==> src/rtl/seg_hex_pkg.sv <==
// Shared constants and types for the 7-segment display sequencer.
// The segment table is active-high in the {g,f,e,d,c,b,a} order. Board polarity is applied later.
package seg_hex_pkg;

    localparam logic [15:0] BASE_ADDR_DEFAULT = 16'h03FC;

    localparam int         SEG_DP_BIT = 7;
    localparam logic [6:0] SEG_BLANK  = 7'h00;

    // Entry n is the glyph for hex digit n; the leftmost element is index 15.
    localparam logic [15:0][6:0] SEG_HEX_TABLE = {
        7'h71, 7'h79, 7'h5E, 7'h39, 7'h7C, 7'h77, 7'h6F, 7'h7F,
        7'h07, 7'h7D, 7'h6D, 7'h66, 7'h4F, 7'h5B, 7'h06, 7'h3F
    };

    typedef enum logic [1:0] {
        ST_IDLE = 2'd0,
        ST_WR   = 2'd1,
        ST_DONE = 2'd2
    } seq_state_t;

endpackage

==> src/rtl/hex_to_seg.sv <==
// Converts one nibble to a segment byte {dp,g,f,e,d,c,b,a}.
// The byte can be blanked and inverted for common-anode boards.
module hex_to_seg
    import seg_hex_pkg::*;
(
    input  logic [3:0] i_nibble,
    input  logic       i_dp,
    input  logic       i_blank,
    input  logic       i_active_low,
    output logic [7:0] o_seg
);

    logic [7:0] w_seg_ah;

    // A blanked digit still shows its decimal point.
    always_comb begin
        w_seg_ah             = 8'h00;
        w_seg_ah[6:0]        = i_blank ? SEG_BLANK : SEG_HEX_TABLE[i_nibble];
        w_seg_ah[SEG_DP_BIT] = i_dp;
    end

    assign o_seg = i_active_low ? ~w_seg_ah : w_seg_ah;

endmodule

==> src/rtl/seg_hex_ctrl.sv <==
// Display sequencer: writes four digit bytes to the LED peripheral.
// It shares the peripheral's single write port with the CPU, and the CPU always wins.
module seg_hex_ctrl
    import seg_hex_pkg::*;
#(
    parameter logic [15:0] BASE_ADDR      = BASE_ADDR_DEFAULT,
    parameter logic        SEG_ACTIVE_LOW = 1'b1
) (
    input  logic        clk,
    input  logic        rst_n,
    input  logic        req_valid,
    output logic        req_ready,
    input  logic [15:0] req_value,
    input  logic [3:0]  req_dp,
    input  logic        req_blank_lz,
    input  logic        cpu_we,
    input  logic [15:0] cpu_addr,
    input  logic [15:0] cpu_wdata,
    output logic        led_we,
    output logic [15:0] led_addr,
    output logic [15:0] led_in,
    output logic        busy,
    output logic        done,
    output logic [7:0]  conflict_cnt
);

    seq_state_t  r_state;
    seq_state_t  w_state_next;
    logic [1:0]  r_idx;
    logic [15:0] r_value;
    logic [3:0]  r_dp;
    logic        r_blank_lz;
    logic [7:0]  r_conflict_cnt;

    logic [7:0]  w_digit_seg [4];
    logic [3:0]  w_digit_blank;

    // Digit i is blank when it and every digit above it are zero. Digit 0 is never blank.
    for (genvar gi = 0; gi < 4; gi++) begin : g_digit
        if (gi == 0) begin : g_first
            assign w_digit_blank[gi] = 1'b0;
        end else begin : g_upper
            assign w_digit_blank[gi] = r_blank_lz && (r_value[15:4*gi] == '0);
        end

        hex_to_seg u_hex (
            .i_nibble     (r_value[4*gi +: 4]),
            .i_dp         (r_dp[gi]),
            .i_blank      (w_digit_blank[gi]),
            .i_active_low (SEG_ACTIVE_LOW),
            .o_seg        (w_digit_seg[gi])
        );
    end

    always_ff @(posedge clk) begin
        if (!rst_n) begin
            r_state        <= ST_IDLE;
            r_idx          <= 2'd0;
            r_value        <= 16'h0000;
            r_dp           <= 4'h0;
            r_blank_lz     <= 1'b0;
            r_conflict_cnt <= 8'h00;
        end else begin
            r_state <= w_state_next;
            if (r_state == ST_IDLE && req_valid) begin
                r_value    <= req_value;
                r_dp       <= req_dp;
                r_blank_lz <= req_blank_lz;
                r_idx      <= 2'd0;
            end
            if (r_state == ST_WR) begin
                if (cpu_we) begin
                    if (r_conflict_cnt != 8'hFF) begin
                        r_conflict_cnt <= r_conflict_cnt + 8'd1;
                    end
                end else begin
                    r_idx <= r_idx + 2'd1;
                end
            end
        end
    end

    // The write port is combinational, so CPU stores reach the peripheral in the same cycle.
    always_comb begin
        w_state_next = r_state;
        req_ready    = 1'b0;
        busy         = 1'b0;
        done         = 1'b0;
        led_we       = 1'b0;
        led_addr     = 16'h0000;
        led_in       = 16'h0000;

        case (r_state)
            ST_IDLE: begin
                req_ready = 1'b1;
                if (req_valid) begin
                    w_state_next = ST_WR;
                end
            end
            ST_WR: begin
                busy = 1'b1;
                if (!cpu_we) begin
                    led_we   = 1'b1;
                    led_addr = BASE_ADDR + {14'd0, r_idx};
                    led_in   = {8'h00, w_digit_seg[r_idx]};
                    if (r_idx == 2'd3) begin
                        w_state_next = ST_DONE;
                    end
                end
            end
            ST_DONE: begin
                done         = 1'b1;
                w_state_next = ST_IDLE;
            end
            default: begin
                w_state_next = ST_IDLE;
            end
        endcase

        if (cpu_we) begin
            led_we   = 1'b1;
            led_addr = cpu_addr;
            led_in   = cpu_wdata;
        end
    end

    assign conflict_cnt = r_conflict_cnt;

endmodule

==> config.mk <==
export PLATFORM = asap7
export DESIGN_NAME = seg_hex_ctrl
export DESIGN_NICKNAME = d
export VERILOG_FILES = /design/src/rtl/seg_hex_pkg.sv /design/src/rtl/hex_to_seg.sv /design/src/rtl/seg_hex_ctrl.sv
export SDC_FILE = /design/constraint.sdc
export NUM_CORES = 1
export LEC_CHECK = 0
export ABC_AREA = 0
export ABC_CLOCK_PERIOD_IN_PS = 330
export BUFFER_PORTS_ARGS = -buffer_cell BUFx2_ASAP7_75t_R
export CAP_MARGIN = 20
export CELL_PAD_IN_SITES_DETAIL_PLACEMENT = 2
export CELL_PAD_IN_SITES_GLOBAL_PLACEMENT = 2
export CORE_ASPECT_RATIO = 0.6
export CORE_MARGIN = 1
export CORE_UTILIZATION = 31
export CORNER = BC
export DETAILED_ROUTE_END_ITERATION = 10
export GPL_ROUTABILITY_DRIVEN = 1
export PLACE_DENSITY = 0.79
export SYNTH_ARGS = -nofsm -noshare
export SYNTH_HDL_FRONTEND = slang
export SYNTH_SLANG_ARGS = --single-unit
==> constraint.sdc <==
# times in ps, capacitances in fF
create_clock -name clk -period 330 [get_ports clk]
set_input_delay 66 -clock clk [delete_from_list [all_inputs] [get_ports clk]]
set_output_delay 66 -clock clk [all_outputs]
set_load 2 [all_outputs]
# Word-level counts from Yosys, hierarchy flattened
# Memory sizes are Yosys's and may differ from the RTL's. A register that Yosys moved wholly into a read port is not among the register bits.
# Index checks and enable logic that the tools add are counted.
word_totals:
  register_bits: 33
  mem_bits_ro: 448
  out_inout_bits: 44
  n_memories: 4
memory_table:
  columns: ["name", "depth", "word_bits", "read_ports", "rd_ports_with_merged_regs", "wr", "line", "rtl"]
  rows:
  - ["(name not given)", 16, 7, 1, 1, 0, "hex_to_seg.sv:18", "w_seg_ah[6:0] = i_blank ? SEG_BLANK : SEG_HEX_TABLE[i_nibble];"]
  - ["(name not given)", 16, 7, 1, 1, 0, "hex_to_seg.sv:18", null]
  - ["(name not given)", 16, 7, 1, 1, 0, "hex_to_seg.sv:18", null]
  - ["(name not given)", 16, 7, 1, 1, 0, "hex_to_seg.sv:18", null]
classes:
  addsub: 3
  magnitude_cmp: 5
  eq_ne: 7
  mux: 33
  bitwise_logic: 5
  reduce_logical: 10
op_table:
  columns: ["op", "count"]
  rows:
  - ["$mux W7", 7]
  - ["$mux W16", 2]
  - ["$mux W4", 8]
  - ["$not A8 Y8", 4]
  - ["$mux W8", 3]
  - ["$lt A4 B5 Y1 const B", 4]
  - ["$bmux W8 S2", 1]
  - ["$logic_not A12 Y1", 1]
  - ["$mux W2", 6]
  - ["$add A10 B2 Y11 const A", 1]
  - ["$mux W11", 1]
  - ["$add A8 B1 Y8 const B", 1]
  - ["$logic_not A8 Y1", 1]
  - ["$ne A8 B8 Y1 const B", 1]
  - ["$reduce_and A3 Y1", 2]
  - ["$eq A2 B2 Y1 const B", 2]
  - ["$logic_and A1 B1 Y1", 4]
  - ["$logic_not A4 Y1", 1]
  - ["$mux W1", 4]
  - ["$ne A2 B2 Y1 const B", 2]
  - ["$pmux W2 S2", 1]
  - ["$ge A3 B3 Y1 const B", 1]
  - ["$not A2 Y3", 1]
  - ["$add A2 B1 Y2 const B", 1]
  - ["other kinds (3)", 3]

# Logic depth before layout (Yosys ltp)
# Gate-level depths: netlist (run 1).
logic_depth:
  ltp_word: 9
  depth_mapped: 9

# Modules after synthesis
# Synthesis (run 1) repeated with hierarchy kept, for this count alone.
hier_totals:
  cells_unflattened: 467
  hier_area_um2: 50.986
by_module_without_submodules:
  columns: ["mod", "instances", "cells_each", "area_per_inst_um2", "seq_area_each_um2"]
  rows:
  - ["seg_hex_ctrl", 1, 275, 30.224, 9.623]
  - ["hex_to_seg", 4, 48, 5.190, 0.000]

# Worst setup path before layout (run 1)
# Ideal clock, no wire load.
synth_path:
  path_type: "register to output"
  from: "register r_state[0]"
  to: "output led_addr[0]"
  arrival_ps: 181.2
  path_slack_ps: 82.8
  stages_incl_launch_ff: 8
  path_buffers: 3
  path_cell_list: "DFFHQNx1 > BUFx6f > BUFx4f > INVx1 > AND3x1 > BUFx2 > AND2x2 > AO21x1"
synth_via:
  elab_chain_cells: 3
synth_rtl:
  columns: ["element", "line", "rtl"]
  rows:
  - ["start: declaration", "seg_hex_ctrl.sv:27", "seq_state_t r_state;"]
  - ["start signal: assignment", "seg_hex_ctrl.sv:64", "r_state <= w_state_next;"]
  - ["$eq A2 B1 Y1", "seg_hex_ctrl.sv:93", "case (r_state)"]
  - ["$mux W11", "seg_hex_ctrl.sv:93", null]
  - ["$mux W16", "seg_hex_ctrl.sv:120", "if (cpu_we) begin"]
  - ["end: declaration", "seg_hex_ctrl.sv:20", "output logic [15:0] led_addr,"]
# No other way between the ends.

# Final worst setup path (run 1)
layout_path:
  from: "register r_state[1]"
  to: "output led_in[5]"
layout_via:
  elab_chain_cells: 3
layout_rtl:
  columns: ["element", "line", "rtl"]
  rows:
  - ["$eq A2 B1 Y1", "seg_hex_ctrl.sv:93", null]
  - ["$mux W8", "seg_hex_ctrl.sv:93", null]
  - ["$mux W16", "seg_hex_ctrl.sv:120", null]
  - ["end: declaration", "seg_hex_ctrl.sv:21", "output logic [15:0] led_in,"]
# No other way between the ends.

==> impl_metrics.env, run 1 <==
export IMPL_hold_class="input pin to flop"
export IMPL_m4_length_um=191
export IMPL_grt_util_m2_pct=22.2
export IMPL_post_drt_wl_per_cell_um=2.57
export IMPL_synth_ff_latch_count=61
export IMPL_synth_fa_ha_area_share_pct=0.478
export IMPL_io_buffers=100
export IMPL_final_core_utilization_pct=37.8
export IMPL_grt_first_pass_wirelength_um=2380
export IMPL_fp_dieW_um=19.2
export IMPL_max_slew_worst_pin_slew_ps=81.8
export IMPL_cts_tree="done"
export IMPL_vias=4510
export IMPL_run_status="complete, no violations"
export IMPL_synth_net_count=499
export IMPL_h_tree_depth=3
export IMPL_fin_nets=590
export IMPL_setup_worst_path_end="led_in[5]"
export IMPL_routabilityCongestion=0.581
export IMPL_cts_clk_slew_worst_paths_ps=19
export IMPL_route_antenna_remaining_nets=0
export IMPL_xor_and_xnor_fraction_of_the_mapped_netlist_area_pct=1.46
export IMPL_post_synth_top_area_cell="DFFHQNx1"
export IMPL_final_setup_tns_ps=0
export IMPL_final_cycle_share_pct=92.4
export IMPL_slew_limit_headroom_pct=74.4
export IMPL_synth_async_sr_flop_share_pct=0
export IMPL_m3_length_um=579
export IMPL_cts_buffer_depth=2
export IMPL_combinational_family_with_the_most_area_after_synthesis="simple AND/OR/NAND/NOR gates"
export IMPL_dieArea_um2=236
export IMPL_peakVddDrop_mv=2.50
export IMPL_syn_to_final_growth_pct=17.6
export IMPL_layout_common_cells="100 x BUFx2, 61 x DFFHQNx1, 39 x OR3x1"
export IMPL_slew_violations=0
export IMPL_first_iter_violations=151
export IMPL_synth_area_top_cells="DFFHQNx1 32%, OR3x1 6.2%, AO21x1 6.1%"
export IMPL_clock_sinks=61
export IMPL_yosysWarningCount=1
export IMPL_worst_setup_path_startpoint="r_state[1]"
export IMPL_final_cell_count_without_fillers=612
export IMPL_cts_buffers=9
export IMPL_yosys_cell_types_count=38
export IMPL_grt_m4_usage_pct=3.69
export IMPL_grt_usage_pct=8.09
export IMPL_routedLengthm2_um=773
export IMPL_globalRoute_totalOverflow=0
export IMPL_grt_start_max_net_pins=40
export IMPL_leakage_nw=42.7
export IMPL_placed_cells=596
export IMPL_postCtsSetupRepairBufs=0
export IMPL_post_synth_instance_area_um2=54.9
export IMPL_initial_utilization_pct=32.1
export IMPL_synth_area_per_cell_um2=0.124
export IMPL_m3_usage_pct=12.5
export IMPL_r2r_start="r_state[1]"
export IMPL_cp_max_fo=12
export IMPL_critPathRequiredTime_ps=264
export IMPL_fin_hold_ws_ps=37.4
export IMPL_drive_gt1_share_pct=46.8
export IMPL_skew_ps=3.91
export IMPL_syn_inst=442
export IMPL_share_of_synthesized_cell_area_in_and_or_nand_and_nor_gates_pct=30.3
export IMPL_core_footprint_um2=171
export IMPL_regToRegSetupSlack_ps=67
export IMPL_critPathLaunchType="flop"
export IMPL_min_period_ps=305
export IMPL_report_final_hold_viol_count=0
export IMPL_cts_root_buf="BUFx4"
export IMPL_r2r_worst_path_cells=7
export IMPL_die_height_um=12.3
export IMPL_cts_resized=0
export IMPL_design_power_total_w=0.000780
export IMPL_final_setup_viol_count=0
export IMPL_ys_seq_area_share_pct=32.4
export IMPL_final_common_cell="BUFx2"
export IMPL_rows=37
export IMPL_dp_hpwl_um=1260
export IMPL_detail_route_drc_violations=0
export IMPL_detail_route_first_pass_iterations=4
export IMPL_insertedDiodeCount=0
export IMPL_synthDominantCellAreaShare_pct=32.4
export IMPL_worst_setup_path_type="flop to output pin"
export IMPL_rsz0062_at_grt="false"
export IMPL_max_cap_violations=0
export IMPL_vias_per_cell=7.37
export IMPL_detailed_route_wl_um=1580
export IMPL_cp_arrival_ps=239
export IMPL_fmax_mhz=3280
export IMPL_cts_hold_fix_buffers=0
export IMPL_num_io_pins=101
export IMPL_synth_main_ff_cell="DFFHQNx1"
export IMPL_grt_busiest_layer="M2"
export IMPL_critPathCaptureType="output pin"
export IMPL_grt_pass1_vias=4255
export IMPL_synth_compound_gate_area_share_pct=26.2
export IMPL_clock_insertion_delay_at_the_later_pin_of_the_skew_report_ps=48
export IMPL_cellPowerDensity_nw_per_um2=12100
## through the flow
| step | setup slack [ps] | area [um^2] |
|---|---|---|
| floorplan | 82.8 | 54.9 |
| global placement | 56.0 | 62.4 |
| detailed placement | 51.9 | 62.4 |
| CTS | 22.3 | 64.6 |
| global route | 12.9 | 64.6 |
| finish | 25.2 | 64.6 |
## synthesized netlist by cell type, types with 4 or more instances
cell      instances
BUFx2            15
DFFHQNx1         61
NOR2x1           10
INVx1            38
AND3x1           18
NOR2x2            5
AND5x1           14
AO31x2            7
AOI21x1           8
BUFx6f            8
INVx3             4
AO21x1           38
OA22x2            4
OR3x1            39
NAND2x1          19
OAI21x1           9
AO32x1            9
OR2x2            13
XNOR2x2           5
AND2x2           33
OR4x1             6
AND4x1           12
INVx2             4
OA21x2           24
OA211x2          18
## per-layer routing
| metal | vias up | part of all wire (%) |
|---|---|---|
| M5 | 0 | 1.9 |
| M1 | 1759 | - |
| M7 | - | 0 |
| M3 | 279 | 37 |
| M2 | 2443 | 49 |
| M4 | 29 | 12 |
| M6 | 0 | 0 |
## worst min-delay path by stage
stage	startpoint	endpoint	slack [ps]	depth (start not counted)
2_1_floorplan	conflict_cnt[7]	conflict_cnt[7]	38	1
3_3_place_gp	conflict_cnt[7]	conflict_cnt[7]	39	1
3_5_place_dp	conflict_cnt[7]	conflict_cnt[7]	40	1
4_1_cts	req_dp[0]	r_dp[0]	36	2
5_1_grt	req_dp[0]	r_dp[0]	35	2
6_report	req_dp[0]	r_dp[0]	37	2
## where the power goes
part | internal, W | switching (W)
Clock | 0.000155 | 0.000123
Combinational | 0.0000894 | 0.0000946
Sequential | 0.000308 | 0.00000985
## worst max-delay path, cell delays in order (launching register included)
cell and delay [ps]:
DFFHQNx1 60, AND3x1 47, AND2x2 31, AO32x1 22, AO21x1 12, BUFx2 16
## layout make-up
cell class	instances	area, um^2
flip-flops and latches	61	17.8
inverters	48	2.36
repair buffers	107	7.96
clock buffers	12	1.82
fillers	1051	106
well taps	74	2.16
clock inverters	4	0.408
multi-input cells	306	32.1
## cells by family after synthesis
kind of cell	Yosys count
AO/OA/AOI/OAI	124
AND/OR/NAND/NOR	175
flip-flops	61
adder cells (fa/ha/maj)	2
XOR/XNOR	5
buffers and inverters	75
Note: power is estimated with default switching activity, not from simulation.
==> inputs of run 2 (changes only) <==
- BUFFER_PORTS_ARGS: -buffer_cell BUFx2_ASAP7_75t_R -> -buffer_cell BUFx4_ASAP7_75t_R
- CORE_MARGIN: 1 -> 1.2
- REMOVE_ABC_BUFFERS: default -> 1
==> run 2 against run 1 <==
Setup slack got worse by 3.4 ps. Worst hold slack improved by 2.2 ps. Power fell by 4.8%. Critical path depth did not move. Count of clock-buffer cells in the layout rose by 3. Non-clock buffer count rose by 1. Utilization rose by 1.4 points. Sequential cell count did not move. Largest power group unchanged.
==> impl_metrics.env, run 2 (synthesis gave the netlist of run 1 again) <==
export IMPL_area_of_the_multi_input_gates_um2=32.1
export IMPL_detail_route_drc_violations=0
export IMPL_critPathRequiredTime_ps=264
export IMPL_critical_path_cell_chain="INVx1 > OR3x1 > AO32x1 > AO21x1 > BUFx4"
export IMPL_r2r_worst_path_cells=7
export IMPL_num_io_pins=101
export IMPL_min_path_cells=1
export IMPL_final_fill_count=1048
export IMPL_cp_max_fo=16
export IMPL_max_cap_violations=0
export IMPL_rows=37
export IMPL_dp_slack_ps=55.1
export IMPL_detail_route_first_pass_iterations=4
export IMPL_cts_clk_slew_worst_paths_ps=15
export IMPL_holdCritStartpoint="conflict_cnt[7]"
export IMPL_final_setup_tns_ps=0
export IMPL_grt_usage_pct=7.67
export IMPL_core_footprint_um2=171
export IMPL_skew_ps=3.11
export IMPL_critPathCaptureType="output pin"
export IMPL_slew_violations=0
export IMPL_globalRoute_totalOverflow=0
export IMPL_route_antenna_remaining_nets=0
export IMPL_routabilityCongestion=0.546
export IMPL_grt_pass1_vias=4327
export IMPL_post_drt_wl_per_cell_um=2.59
export IMPL_vias_per_cell=7.32
export IMPL_r2r_end="g_digit[0].u_hex.w_seg_ah[3]"
export IMPL_postCtsSetupRepairBufs=0
export IMPL_io_buffers=100
export IMPL_leakage_nw=45.3
export IMPL_cts_buffer_depth=2
export IMPL_cts_buffers=9
export IMPL_cts_tree="done"
export IMPL_dieArea_um2=249
export IMPL_grt_first_pass_wirelength_um=2430
export IMPL_critPathLaunchType="flop"
export IMPL_report_final_hold_viol_count=0
export IMPL_clock_sinks=61
export IMPL_detailed_route_wl_um=1590
export IMPL_final_setup_viol_count=0
export IMPL_peakVddDrop_mv=1.96
export IMPL_timing_final_ws_setup_ps=21.8
export IMPL_crit_path_max_incr_delay_ps=57
export IMPL_run_status="complete, no violations"
export IMPL_r2r_start="r_state[1]"
export IMPL_drive_gt1_share_pct=46.8
export IMPL_fin_nets=591
export IMPL_slew_limit_headroom_pct=69.8
export IMPL_regArea_um2=17.8
export IMPL_critical_path_buf_inv_count=2
export IMPL_fmax_mhz=3240
export IMPL_die_height_um=12.7
export IMPL_cellPowerDensity_nw_per_um2=11100
export IMPL_fin_hold_ws_ps=39.6
export IMPL_cp_arrival_ps=242
export IMPL_initial_utilization_pct=32.1
export IMPL_grt_start_max_net_pins=40
export IMPL_worst_setup_path_type="flop to output pin"
export IMPL_cp_slowest_cell="DFFHQNx1"
export IMPL_cts_hold_fix_buffers=0
export IMPL_final_common_cell="BUFx4"
export IMPL_first_iter_violations=117
export IMPL_h_tree_depth=3
export IMPL_final_cycle_share_pct=93.4
export IMPL_regToRegSetupSlack_ps=70
export IMPL_hold_path_endpoint="conflict_cnt[7]"
export IMPL_hold_class="flop to flop"
export IMPL_syn_to_final_growth_pct=22.0
export IMPL_clock_insertion_delay_at_the_later_pin_of_the_skew_report_ps=46
export IMPL_min_period_ps=308
export IMPL_max_slew_worst_pin_slew_ps=96.6
export IMPL_dp_hpwl_um=1250
export IMPL_design_power_total_w=0.000742
export IMPL_layout_common_cells="109 x BUFx4, 61 x DFFHQNx1, 39 x OR3x1"
export IMPL_cts_root_buf="BUFx4"
export IMPL_vias=4480
export IMPL_insertedDiodeCount=0
export IMPL_cts_resized=0
export IMPL_crit_family="buffers and inverters"
export IMPL_fp_dieW_um=19.6
export IMPL_rsz0062_at_grt="false"
[run 2: cell types whose count changed in the layout (fill, tap and decap cells not counted), sizes merged]
cell | before | now
INV | 52 | 48
BUF | 119 | 123
[run 2: where the power goes]
group          switching, W  leakage, nW  internal [W]
Combinational     0.0000933         34.7      0.000106
Sequential        0.0000113         9.20      0.000309
Clock             0.0000992         1.36      0.000124
[run 2: per-stage QoR]
stage / instance area [um^2] / std cells / util [%]
global placement: 65.3 / 597 / 38.2
global route: 67.0 / 612 / 39.2
finish: 67.0 / 612 / 39.2
detailed placement: 65.3 / 597 / 38.2
CTS: 67.0 / 612 / 39.2
floorplan: 52.2 / 415 / -
[run 2: area by class of cell]
type | count | area share (%)
Sequential cell | 61 | 26.5
Clock buffer | 15 | 2.57
Inverter | 48 | 3.52
Timing Repair Buffer | 108 | 16.3
Tap cell | 74 | 3.22
Multi-Input combinational cell | 306 | 47.9
[run 2: worst max-delay path by stage]
stage / start / to / slack, ps / cells after the start
6_report: r_idx[0] / led_in[2] / 22 / 5
5_1_grt: r_idx[0] / led_in[3] / 13 / 5
4_1_cts: r_idx[0] / led_in[1] / 21 / 5
3_5_place_dp: req_valid / g_digit[0].u_hex.w_seg_ah[0] / 55 / 7
3_3_place_gp: req_valid / flop / 59 / 8
2_1_floorplan: r_state[0] / flop / 58 / 7
[run 2: metal layers]
metal  wire [um]  track usage (%)
M7             0                0
M6             0                0
M5            33             1.66
M4           129             2.48
M3           644             13.0
M2           778             20.4
==> inputs of run 3 (changes only) <==
- ABC_CLOCK_PERIOD_IN_PS: 330 -> 340
- CAP_MARGIN: 20 -> default
- SLEW_MARGIN: default -> 20
- clock period: 330 -> 340 ps (I/O delays scaled with it)
==> run 3 against run 2 <==
Count of clock-buffer cells in the layout shrank 5. Wire length grew 3.3%. Via count grew 0.96%. First-iteration DRC count shrank 38%. Final cell count shrank 0.16%. Clock power grew 9%.
==> impl_metrics.env, run 3 (synthesis gave the netlist of run 1 again) <==
export IMPL_run_status="complete, no violations"
export IMPL_cts_buffer_depth=2
export IMPL_detail_route_drc_violations=0
export IMPL_h_tree_depth=3
export IMPL_rsz0062_at_grt="false"
export IMPL_vias=4523
export IMPL_peakVddDrop_mv=2.60
export IMPL_detail_route_first_pass_iterations=4
export IMPL_drive_gt1_share_pct=46.9
export IMPL_clock_power_share_pct=32.5
export IMPL_critPathCaptureType="output pin"
export IMPL_insertedDiodeCount=0
export IMPL_post_drt_wl_per_cell_um=2.68
export IMPL_clock_insertion_delay_at_the_later_pin_of_the_skew_report_ps=47
export IMPL_final_cell_count_without_fillers=611
export IMPL_route_antenna_remaining_nets=0
export IMPL_die_height_um=12.7
export IMPL_power_report_internal_total_w=0.000517
export IMPL_slew_limit_headroom_pct=67.1
export IMPL_critPathRequiredTime_ps=272
export IMPL_cp_max_fo=12
export IMPL_grt_first_pass_wirelength_um=2470
export IMPL_first_iter_violations=73
export IMPL_power_switching_share_pct=30.6
export IMPL_skew_ps=2.65
export IMPL_grt_pass1_vias=4345
export IMPL_cp_arrival_ps=253
export IMPL_cts_root_buf="BUFx4"
export IMPL_grt_usage_pct=7.90
export IMPL_num_io_pins=101
export IMPL_design_power_total_w=0.000746
export IMPL_detailed_route_wl_um=1640
export IMPL_slew_violations=0
export IMPL_leakage_nw=45.5
export IMPL_cts_hold_fix_buffers=0
export IMPL_layout_common_cells="109 x BUFx4, 61 x DFFHQNx1, 39 x OR3x1"
export IMPL_routabilityCongestion=0.556
export IMPL_max_cap_violations=0
export IMPL_final_cycle_share_pct=94.3
export IMPL_critPathLaunchType="flop"
export IMPL_netSwitchingPower_w=0.000228
export IMPL_cts_tree="done"
export IMPL_min_period_ps=321
export IMPL_p_comb_share_pct=25.9
export IMPL_fmax_mhz=3120
export IMPL_max_slew_worst_pin_slew_ps=105
export IMPL_fp_dieW_um=19.6
export IMPL_cts_clk_slew_worst_paths_ps=18
export IMPL_clock_sinks=61
export IMPL_register_share_of_total_power_pct=41.6
export IMPL_dieArea_um2=249
export IMPL_placed_cells=595
export IMPL_vias_per_cell=7.40
export IMPL_cts_buffers=9
export IMPL_initial_utilization_pct=32.1
export IMPL_dp_hpwl_um=1290
export IMPL_grt_start_max_net_pins=40
export IMPL_postCtsSetupRepairBufs=0
export IMPL_final_setup_tns_ps=0
export IMPL_rows=37
export IMPL_worst_setup_path_type="flop to output pin"
export IMPL_globalRoute_totalOverflow=0
export IMPL_core_footprint_um2=171
export IMPL_io_buffers=100
export IMPL_fin_nets=589
export IMPL_hold_class="flop to flop"
export IMPL_final_setup_viol_count=0
export IMPL_final_common_cell="BUFx4"
export IMPL_syn_to_final_growth_pct=22.7
export IMPL_report_final_hold_viol_count=0
export IMPL_cellPowerDensity_nw_per_um2=11100
## run 3: cell count changes in the layout (fill, tap and decap cells not counted)
cell          delta
BUFx4f           -1
BUFx3            -3
INVx5            +2
BUFx2            -3
BUFx6f           +1
INVx1            -1
INVx2            +1
CKINVDCx5p33     +1
BUFx24           +1
BUFx12           -2
INVx3            +1
INVx6            +2
## run 3: worst paths after layout
path	slack, ps	endpoint	from	depth (start not counted)
worst max register to register	76	flop	r_state[1]	7
worst min register to register	39	conflict_cnt[7]	conflict_cnt[7]	1
worst max-delay path	19	led_in[4]	r_state[1]	5
worst min-delay path	39	conflict_cnt[7]	conflict_cnt[7]	1
## run 3: metal layers
metal / global-route usage, % / routed length, um
M3: 14.3 / 705
M5: 1.61 / 34
M4: 2.81 / 130
M6: 0 / 0
M2: 19.9 / 767
M7: 0 / 0
## run 3: power by group through the flow
stage	Combinational (W)	Clock, W	Sequential (W)
2_1_floorplan	0.000122	0	0.000319
3_3_place_gp	0.000191	0	0.000320
3_5_place_dp	0.000193	0	0.000320
4_1_cts	0.000194	0.000245	0.000310
5_1_grt	0.000202	0.000253	0.000311
6_report	0.000193	0.000242	0.000310
## run 3: critical path, cell delays in order (launching register included)
cell,delay [ps]
DFFHQNx1,65
AND3x1,51
AND2x2,32
AO32x1,22
AO21x1,14
BUFx4,19
## run 3: final cells by class
class                   instances  area, um^2
fillers                      1043         104
flip-flops and latches         61        17.8
multi-input cells             306        32.1
inverters                      48        2.38
clock buffers                  10        1.36
clock inverters                 6       0.831
repair buffers                106        10.8
well taps                      74        2.16
## run 3: per-stage QoR
stage	hold slack [ps]	worst slack (ps)	util, %	area (um^2)
CTS	39.7	20.9	39.4	67.4
floorplan	37.8	66.4	-	52.2
global route	40.8	11.6	39.4	67.4
finish	39.3	19.5	39.4	67.4
detailed placement	39.6	50.1	38.1	65.2
global placement	38.9	54.4	38.1	65.2
## run 3: timing repair
item,in CTS,in global routing
hold endpoints to repair,0,0
resized for setup,1,0
setup endpoints to repair,1,0
